--- config.mk ---
export PLATFORM = asap7
export DESIGN_NAME = coder_seq_ctrl
export DESIGN_NICKNAME = d
export VERILOG_FILES = /design/src/rtl/coder_pkg.sv /design/src/rtl/code_capture.sv /design/src/rtl/coder_seq_ctrl.sv
export SDC_FILE = /design/constraint.sdc
export NUM_CORES = 1
export LEC_CHECK = 0
export CAP_MARGIN = 10
export CORE_MARGIN = 0.5
export CORE_UTILIZATION = 30
export CORNER = WC
export DETAILED_ROUTE_END_ITERATION = 8
export DONT_BUFFER_PORTS = 1
export GPL_TIMING_DRIVEN = 1
export PLACE_DENSITY = 0.44
export SLEW_MARGIN = 20
export SYNTH_ARGS = -nofsm -noshare
export SYNTH_HDL_FRONTEND = slang
export SYNTH_SLANG_ARGS = --single-unit
--- constraint.sdc ---
# times in ps, capacitances in fF
create_clock -name clk_i -period 490 [get_ports clk_i]
set_input_delay 49 -clock clk_i [delete_from_list [all_inputs] [get_ports clk_i]]
set_output_delay 49 -clock clk_i [all_outputs]
set_load 2 [all_outputs]
--- src/rtl/coder_pkg.sv ---
// coder_pkg: shared definitions for the Coder sequencer.
//   - seq_state_e : sequencer states (IDLE, FEED, DRAIN, DONE)
//   - CODER_N_DEF : default word width
//   - code_to_bit : maps one 2-bit Coder code back to its data bit
//                   (00 -> 1, anything else -> 0); benches may use it too.
package coder_pkg;

  localparam int CODER_N_DEF = 23;

  typedef enum logic [1:0] {
    IDLE  = 2'd0,
    FEED  = 2'd1,
    DRAIN = 2'd2,
    DONE  = 2'd3
  } seq_state_e;

  function automatic logic code_to_bit(input logic [1:0] code);
    return (code == 2'b00);
  endfunction

endpackage

--- src/rtl/code_capture.sv ---
// code_capture: collects the codes returned by Coder into the packed code word.
// The payload enable is delayed by CODER_LAT cycles so that it lines up with
// code_i. Each aligned cycle writes code_i into slot cap_cnt and advances
// cap_cnt. The counter saturates at N and is cleared when a new word is accepted.
//
// Optional build macro: CODER_SEQ_CHECK_EN adds a decode register and the
// dec_nxt_o port. dec_nxt_o is the decoded word including the write of the
// current cycle.
//
// Ports:
//   clk_i, rstn_i  clock, synchronous active-low reset
//   clr_i          new word accepted; clears cap_cnt
//   bit_en_i       bit_o carries a payload bit this cycle
//   code_i         Coder.code_o
//   code_word_o    packed codes; slot k = [2k+1:2k]
//   dec_nxt_o      decoded word (CODER_SEQ_CHECK_EN only)
module code_capture
  import coder_pkg::*;
#(
  parameter int N         = CODER_N_DEF,
  parameter int CODER_LAT = 1
) (
  input  logic           clk_i,
  input  logic           rstn_i,
  input  logic           clr_i,
  input  logic           bit_en_i,
  input  logic [1:0]     code_i,
  output logic [2*N-1:0] code_word_o
`ifdef CODER_SEQ_CHECK_EN
  ,
  output logic [N-1:0]   dec_nxt_o
`endif
);

  localparam int CW = $clog2(N + 1);

  logic [CODER_LAT-1:0] en_dly_q;
  logic [CW-1:0]        cap_cnt_q;
  logic                 cap_we;

  // The counter saturates at N, so stray enables can never overrun the word.
  assign cap_we = en_dly_q[CODER_LAT-1] && (cap_cnt_q != CW'(N));

  always_ff @(posedge clk_i) begin
    if (!rstn_i) begin
      en_dly_q    <= '0;
      cap_cnt_q   <= '0;
      code_word_o <= '0;
    end else begin
      en_dly_q <= (en_dly_q << 1) | CODER_LAT'(bit_en_i);
      if (clr_i) begin
        cap_cnt_q <= '0;
      end else if (cap_we) begin
        cap_cnt_q <= cap_cnt_q + CW'(1);
      end
      for (int k = 0; k < N; k++) begin
        if (cap_we && (cap_cnt_q == CW'(k))) begin
          code_word_o[2*k +: 2] <= code_i;
        end
      end
    end
  end

`ifdef CODER_SEQ_CHECK_EN
  logic [N-1:0] dec_q;

  always_comb begin
    dec_nxt_o = dec_q;
    for (int k = 0; k < N; k++) begin
      if (cap_we && (cap_cnt_q == CW'(k))) begin
        dec_nxt_o[k] = code_to_bit(code_i);
      end
    end
  end

  always_ff @(posedge clk_i) begin
    if (!rstn_i) begin
      dec_q <= '0;
    end else begin
      dec_q <= dec_nxt_o;
    end
  end
`endif

endmodule

--- src/rtl/coder_seq_ctrl.sv ---
// coder_seq_ctrl: word-level sequencer for the serial Coder block.
// It accepts an N-bit word through valid/ready and shifts the word into Coder
// LSB first, one bit per clock. It waits CODER_LAT cycles for the last code and
// then holds the packed 2N-bit code word until ack_i.
//
// Optional build macro: CODER_SEQ_CHECK_EN adds err_o. err_o is set on entry
// to DONE when the decoded codes differ from the word that was sent, and it is
// cleared by the ack.
//
// Ports:
//   clk_i, rstn_i        clock, synchronous active-low reset
//   data_i/valid_i       word input, ready_o accepts
//   bit_o, bit_en_o      serial bit to Coder and payload flag
//   code_i               Coder.code_o
//   code_word_o, done_o  result and completion, ack_i releases
//   err_o                self-check mismatch (CODER_SEQ_CHECK_EN only)
//
// state | meaning
// ------+---------------------------------------------------------
// IDLE  | ready for a word
// FEED  | shifting N bits into Coder
// DRAIN | waiting CODER_LAT cycles for the last codes
// DONE  | code word complete and held until ack_i
module coder_seq_ctrl
  import coder_pkg::*;
#(
  parameter int N         = CODER_N_DEF,
  parameter int CODER_LAT = 1
) (
  input  logic           clk_i,
  input  logic           rstn_i,
  input  logic [N-1:0]   data_i,
  input  logic           valid_i,
  output logic           ready_o,
  output logic           bit_o,
  output logic           bit_en_o,
  input  logic [1:0]     code_i,
  output logic [2*N-1:0] code_word_o,
  output logic           done_o,
  input  logic           ack_i
`ifdef CODER_SEQ_CHECK_EN
  ,
  output logic           err_o
`endif
);

  localparam int CW = $clog2(N + 1);

  seq_state_e    state_q, state_d;
  logic [N-1:0]  shreg_q;
  logic [CW-1:0] bit_cnt_q;
  logic          accept;
  logic          ready_d, bit_en_d, done_d;

  // ready_o is a flop that reset clears, so the first accept can only
  // happen after one clock with reset released.
  assign accept = (state_q == IDLE) && valid_i && ready_o;

  // The shift register is empty once the word has gone out, so bit_o is
  // low outside FEED without any extra gating.
  assign bit_o = shreg_q[0];

  always_comb begin
    state_d = state_q;
    case (state_q)
      IDLE:    if (accept) state_d = FEED;
      FEED:    if (bit_cnt_q == CW'(N - 1)) state_d = DRAIN;
      DRAIN:   if (bit_cnt_q == CW'(CODER_LAT - 1)) state_d = DONE;
      DONE:    if (ack_i) state_d = IDLE;
      default: state_d = IDLE;
    endcase
    ready_d  = (state_d == IDLE);
    bit_en_d = (state_d == FEED);
    done_d   = (state_d == DONE);
  end

  always_ff @(posedge clk_i) begin
    if (!rstn_i) begin
      state_q   <= IDLE;
      shreg_q   <= '0;
      bit_cnt_q <= '0;
      ready_o   <= 1'b0;
      bit_en_o  <= 1'b0;
      done_o    <= 1'b0;
    end else begin
      state_q  <= state_d;
      ready_o  <= ready_d;
      bit_en_o <= bit_en_d;
      done_o   <= done_d;
      case (state_q)
        IDLE: begin
          if (accept) begin
            shreg_q   <= data_i;
            bit_cnt_q <= '0;
          end
        end
        FEED: begin
          shreg_q <= shreg_q >> 1;
          // The bit counter is reused to time DRAIN, so it restarts here.
          if (state_d == DRAIN) bit_cnt_q <= '0;
          else                  bit_cnt_q <= bit_cnt_q + CW'(1);
        end
        DRAIN: begin
          if (state_d == DRAIN) bit_cnt_q <= bit_cnt_q + CW'(1);
        end
        default: ;
      endcase
    end
  end

`ifdef CODER_SEQ_CHECK_EN
  logic [N-1:0] dec_nxt;
  logic [N-1:0] word_q;
`endif

  code_capture #(
    .N         (N),
    .CODER_LAT (CODER_LAT)
  ) u_capture (
    .clk_i       (clk_i),
    .rstn_i      (rstn_i),
    .clr_i       (accept),
    .bit_en_i    (bit_en_o),
    .code_i      (code_i),
    .code_word_o (code_word_o)
`ifdef CODER_SEQ_CHECK_EN
    ,
    .dec_nxt_o   (dec_nxt)
`endif
  );

`ifdef CODER_SEQ_CHECK_EN
  // The shift register is consumed during FEED, so a copy of the word is kept
  // for the comparison. dec_nxt already contains the final slot that is
  // written on the DRAIN->DONE edge.
  always_ff @(posedge clk_i) begin
    if (!rstn_i) begin
      word_q <= '0;
      err_o  <= 1'b0;
    end else begin
      if (accept) word_q <= data_i;
      if (state_q == DONE && ack_i) begin
        err_o <= 1'b0;
      end else if (state_q == DRAIN && state_d == DONE) begin
        err_o <= (dec_nxt != word_q);
      end
    end
  end
`endif

endmodule

== Word level (Yosys, flattened, before mapping) ==
Index checks and enable logic that the tools add are counted.
Word-level totals
  input bits: 29
  register bits after elaboration: 85
  word-level logic and storage cells: 112
Cells by class
  multiplexer cells: 11
  reductions and logical operators: 35
  add/sub/neg operators: 2
  bitwise gates (word level): 1
  equality and inequality tests: 32
Operators with widths (count)
  $pmux W23 S2: 1
  $eq A5 B4 Y1 const B: 8
  $eq A5 B5 Y1 const B: 8
  $logic_and A1 B1 Y1: 26
  $mux W23: 1
  $eq A5 B3 Y1 const B: 4
  $mux W5: 3
  $pmux W5 S3: 1
  $add A5 B1 Y5 const B: 2
  $eq A5 B2 Y1 const B: 2
  $logic_not A5 Y1: 2
  $eq A2 B2 Y1 const B: 4
  $mux W2: 4
  $pmux W2 S4: 1
  $eq A5 B1 Y1 const B: 1
  $ne A5 B5 Y1 const B: 1
  $eq A2 B1 Y1 const B: 2
  $logic_not A2 Y1: 2
  $ne A2 B2 Y1 const B: 2
  $reduce_and A3 Y1: 1
  $reduce_bool A3 Y1: 1
  $reduce_and A2 Y1: 1
  $reduce_bool A2 Y1: 1
  $reduce_or A2 Y1: 1
  $not A1 Y1: 1

== Longest topological paths before layout ==
  word-level depth: 8
  gate-level depth with buffers: 7

== Modules after synthesis ==
Synthesis repeated with hierarchy kept, for this count alone.
Unflattened totals
  cells, all modules: 557
  area, all modules: 65.158 um^2
By module, submodules not included
  code_capture: times used 1, cells an instance 307, area an instance 36.654 um^2, seq. area each 15.163 um^2
  coder_seq_ctrl: times used 1, cells an instance 250, area an instance 28.504 um^2, seq. area each 9.623 um^2

== Worst setup path after synthesis ==
OpenSTA, ideal clock, no wires.
  path kind: reg2reg
  start: register state_q[1]
  end: register bit_cnt_q[0]
  buffers on the path: 2
  slack: 108.6 ps
  cell stages (with the launch flop): 8
  data arrival time: 373.5 ps
  cell sequence: DFFHQNx1 > BUFx2 > INVx1 > AND2x2 > AO21x2 > AO21x1 > OA211x2 > BUFx6f
On the way
  cells in the longest elaborated chain, start to end: 8
  elaborated cells on any way between the ends: 18
  those cells by class: 6 x eq/ne; 7 x mux; 5 x reduce/logical
Ends and longest elaborated chain
  start: declaration: line coder_seq_ctrl.sv:49  | seq_state_e state_q, state_d;
  start signal: assignment: line coder_seq_ctrl.sv:86  | state_q <= state_d;
  $logic_not A2 Y1: line coder_seq_ctrl.sv:57, coder_seq_ctrl.sv:65, coder_seq_ctrl.sv:90
  $logic_and A1 B1 Y1 (2 in a row): line coder_seq_ctrl.sv:57  | assign accept = (state_q == IDLE) && valid_i && ready_o;
  $mux W2: line coder_seq_ctrl.sv:66  | IDLE: if (accept) state_d = FEED;
  $pmux W2 S4: line coder_seq_ctrl.sv:65  | case (state_q)
  $eq A2 B2 Y1: line coder_seq_ctrl.sv:100, coder_seq_ctrl.sv:104
  $mux W5 or $ne A2 B2 Y1 (tied branches)
  $pmux W5 S3 or $reduce_and A3 Y1 (tied branches)
  end signal: assignment: line coder_seq_ctrl.sv:101  | else bit_cnt_q <= bit_cnt_q + CW'(1);
  end signal: assignment: line coder_seq_ctrl.sv:104  | if (state_d == DRAIN) bit_cnt_q <= bit_cnt_q + CW'(1);
  end: declaration: line coder_seq_ctrl.sv:51  | logic [CW-1:0] bit_cnt_q;
Several ways; a longest one is shown, not always the timed one.
A chain may end at the register's enable or synchronous reset.

== Worst setup path in the final report ==
  start: register u_capture.cap_cnt_q[0]
  end: register u_capture.code_word_o[31]
On the way
  cells in the longest elaborated chain, start to end: 3
  elaborated cells on any way between the ends: 4
  those cells by class: 2 x eq/ne; 2 x reduce/logical
Ends and longest elaborated chain
  start: declaration: line code_capture.sv:38  | logic [CW-1:0] cap_cnt_q;
  start signal: assignment: line code_capture.sv:54  | cap_cnt_q <= cap_cnt_q + CW'(1);
  $ne A5 B5 Y1: line code_capture.sv:42  | assign cap_we = en_dly_q[CODER_LAT-1] && (cap_cnt_q != CW'(N));
  $logic_and A1 B1 Y1: line code_capture.sv:42
  $logic_and A1 B1 Y1 (*): line code_capture.sv:57  | if (cap_we && (cap_cnt_q == CW'(k))) begin
  end signal: indexed assignment: line code_capture.sv:58  | code_word_o[2*k +: 2] <= code_i;
  end: declaration: line code_capture.sv:28  | output logic [2*N-1:0] code_word_o
Every way passes the cells marked *; elsewhere a longest branch is shown, timed or not.

==> impl_metrics.toml <==
[global_route]
overflow = 0
grt_max_degree = 79
gr-usage-all-layers_pct = 5.863
grt_pass1_vias = 3713
grt_pass1_wl_um = 1813

[clock_tree]
clock_path_buffers = 2
insertion_delay_ps = 96
clock_sinks = 85
postCtsSetupRepairBufs = 0
cts_max_level = 3
clkSlewWorstSetupHoldPaths_ps = 44
cts_hold_buf = 29
cts-root-buf = "BUFx4"
cts_tree = "built"
cts_buffers = 9

[detailed_routing]
vias = 3887
avgRoutedWirePerCell_um = 1.932
dr_wl_m4_um = 82
initialDrtViolationCount = 44
route.detailed.drc = 0
via_per_inst = 6.622
firstDrtPassIters = 4
wirelength_m2_um = 490
ant_nets = 0
drt_wl_total_um = 1134
m3_length_um = 523

[logic_synthesis]
dominantRegCellSynth = "DFFHQNx1"
syn_inst = 537
yosys.area_share.simple_pct = 19.29
synth-compound-area-share_pct = 24.07
seq_area_frac_synth_pct = 39.00
synth-async-reset-ratio_pct = 0
yosysWarningCount = 1
synth_fa_ha_area_share_pct = 0
synth_area_um2 = 63.55
synth-xor-area-share_pct = 0.2524
synth_area_per_cell_um2 = 0.1184
synth.distinct_cells = 29
synth_comb_area_leader = "compound AO/OA/AOI/OAI gates"
synth.net_count = 566
synth_seq_cells = 85

[floorplan]
fp.dieW_um = 15.55
die_h_um = 15.55
start_util_pct = 30.69
core_um2 = 207.1
dieArea_um2 = 241.9
rows = 53
io_pins = 79

[min_path]
hp-class = "input port to flip-flop"

[layout]
fill_cells = 967
final_util_pct = 30.82
multi_input_area_um2 = 27.72
area_delta_synth_final_pct = 0.4133
drive_gt1_share_pct = 32.22
nets = 505
antenna_cells = 0
fin_area_um2 = 63.82
seq_area_um2 = 24.79

[timing]
rsz0062_at_grt = "false"
finClkSkew_ps = 7.275
drv_slew = 0
hold_violations = 0
slew_headroom_pct = 47.59
fmaxAchievable_mhz = 2454
setup_violations = 0
fin_crit_sh_pct = 83.15
worst_pin_slew_ps = 167.7
tns_ps = 0
period_needed_ps = 407.4

[placed_design]
place_area_um2 = 58.98
dp_hpwl_um = 758.9
io_buffers = 0
gp_congestion = 0.5076

[setup_path]
crit_fanout = 13
path_class = "flip-flop to flip-flop"
worstPathCellList = "INVx1 > AND4x1 > AO21x1 > OA211x2"
critPathLaunchType = "flip-flop"
critPathMaxStageDelay_ps = 123
worst_path_max_delay_cell = "DFFHQNx1"
worstPathRequired_ps = 567
critPathArrivalTime_ps = 484
critPathBufInv = 1
cp-end-kind = "flip-flop"
cp_top_family = "flip-flops"

[pwr]
vdd_drop_max_v = 0.001190
leakage_nw = 790.7
powerDensity_mw_per_mm2 = 5457

[job]
max_cap_violations = 0

[outcome]
status = "finished clean"
-- layout by cell type, fill, tap and decap left out, types with 2 or more instances in the layout --
cell      Yosys  routed
AO21x2        2       2
AO22x1        3       3
INVx5         0       2
AND4x1        7       7
OA211x2      72      72
INVx1        59      59
OR3x1         6       6
BUFx4         0       9
AND2x2       15      15
OR4x1         4       4
INVx2         6       6
NAND2x2       2       2
NOR2x1       33      33
NAND2x1      56      56
DFFHQNx1     85      85
OR5x1         4       4
OA21x2        4       4
OAI21x1       3       3
BUFx24        0       2
AND3x1        4       4
BUFx2        85      32
AOI21x1       2       2
AO21x1       57      57
AND3x2        2       2
-- tightest hold or removal path: stages --
cell and delay [ps]:
BUFx2 25, AO21x1 35, AND4x1 29
-- layout make-up --
type                       count  share of cell area, %
clock buffer                  13                  3.244
clock inverter                 3                 0.8682
inverter                      65                  4.592
multi-input combinational    281                  43.43
sequential                    85                  38.84
tap                          106                  4.843
timing repair buffer          34                  4.181
-- cells by family (layout without fill, tap and decap cells) --
kind of cell / after synthesis / after routing
AND/OR/NAND/NOR: 135 / 135
flip-flops: 85 / 85
AO/OA/AOI/OAI: 145 / 145
XOR/XNOR: 1 / 1
buffers and inverters: 171 / 115
-- metrics by stage --
| step | cells | hold slack [ps] | setup WS (ps) | total power, mW |
|---|---|---|---|---|
| final | 587 | 15.48 | 82.56 | 0.3482 |
| after floorplan | 537 | 69.03 | 108.6 | 0.2239 |
| after CTS | 587 | 9.774 | 82.56 | 0.3511 |
| after detailed placement | 542 | 60.01 | 88.08 | 0.2169 |
| after global placement | 542 | 58.38 | 94.83 | 0.2168 |
| after global routing | 587 | 6.462 | 66.05 | 0.3595 |
-- Yosys cell counts (2+ instances only) --
master | n | area share [%]
OR5x1 | 4 | 0.73
AOI21x1 | 2 | 0.37
NAND2x2 | 2 | 0.46
NOR2x1 | 33 | 4.5
OR4x1 | 4 | 0.64
AO22x1 | 3 | 0.62
BUFx3 | 19 | 2.6
AO21x1 | 57 | 7.8
NAND2x1 | 56 | 7.7
OA21x2 | 4 | 0.64
AND4x1 | 7 | 1.1
INVx1 | 59 | 4.1
OR3x1 | 6 | 0.83
AND2x2 | 15 | 2.1
AND3x1 | 4 | 0.55
OA211x2 | 72 | 13
AO21x2 | 2 | 0.32
OAI21x1 | 3 | 0.55
INVx2 | 6 | 0.55
AND3x2 | 2 | 0.32
BUFx2 | 85 | 9.7
DFFHQNx1 | 85 | 39
-- flip-flops by register name (all words and copies together), names as in the netlist --
| name | flops |
|---|---|
| u_capture.en_dly_q | 1 |
| u_capture.cap_cnt_q | 5 |
| shreg_q | 23 |
| u_capture.code_word_o | 46 |
| state_q | 2 |
| bit_en_o | 1 |
| bit_cnt_q | 5 |
| ready_o | 1 |
| done_o | 1 |
-- final timing paths --
check / start / to / slack, ps / cells past startpoint
hold / removal: ack_i / ready_o / 15 / 3
setup reg to reg: u_capture.cap_cnt_q[0] / u_capture.code_word_o[31] / 83 / 4
hold reg to reg: bit_cnt_q[4] / bit_cnt_q[4] / 104 / 1
setup / recovery: u_capture.cap_cnt_q[0] / u_capture.code_word_o[31] / 83 / 4
-- power breakdown --
part | switching [mW] | total [mW] | internal, mW
Combinational | 0.0206 | 0.0400 | 0.0188
Sequential | 0.00553 | 0.177 | 0.171
Clock | 0.0617 | 0.132 | 0.0699
Total | 0.0879 | 0.348 | 0.260
-- metal layers --
| metal | up-vias | part of all wire, % | track usage, % |
|---|---|---|---|
| M7 | - | 0 | 0 |
| M1 | 1594 | - | - |
| M5 | 0 | 3.2 | 1.846 |
| M3 | 184 | 46 | 11.02 |
| M6 | 0 | 0 | 0 |
| M4 | 55 | 7.2 | 2.347 |
| M2 | 2054 | 43 | 13.52 |
(Power assumes the default switching activity.)
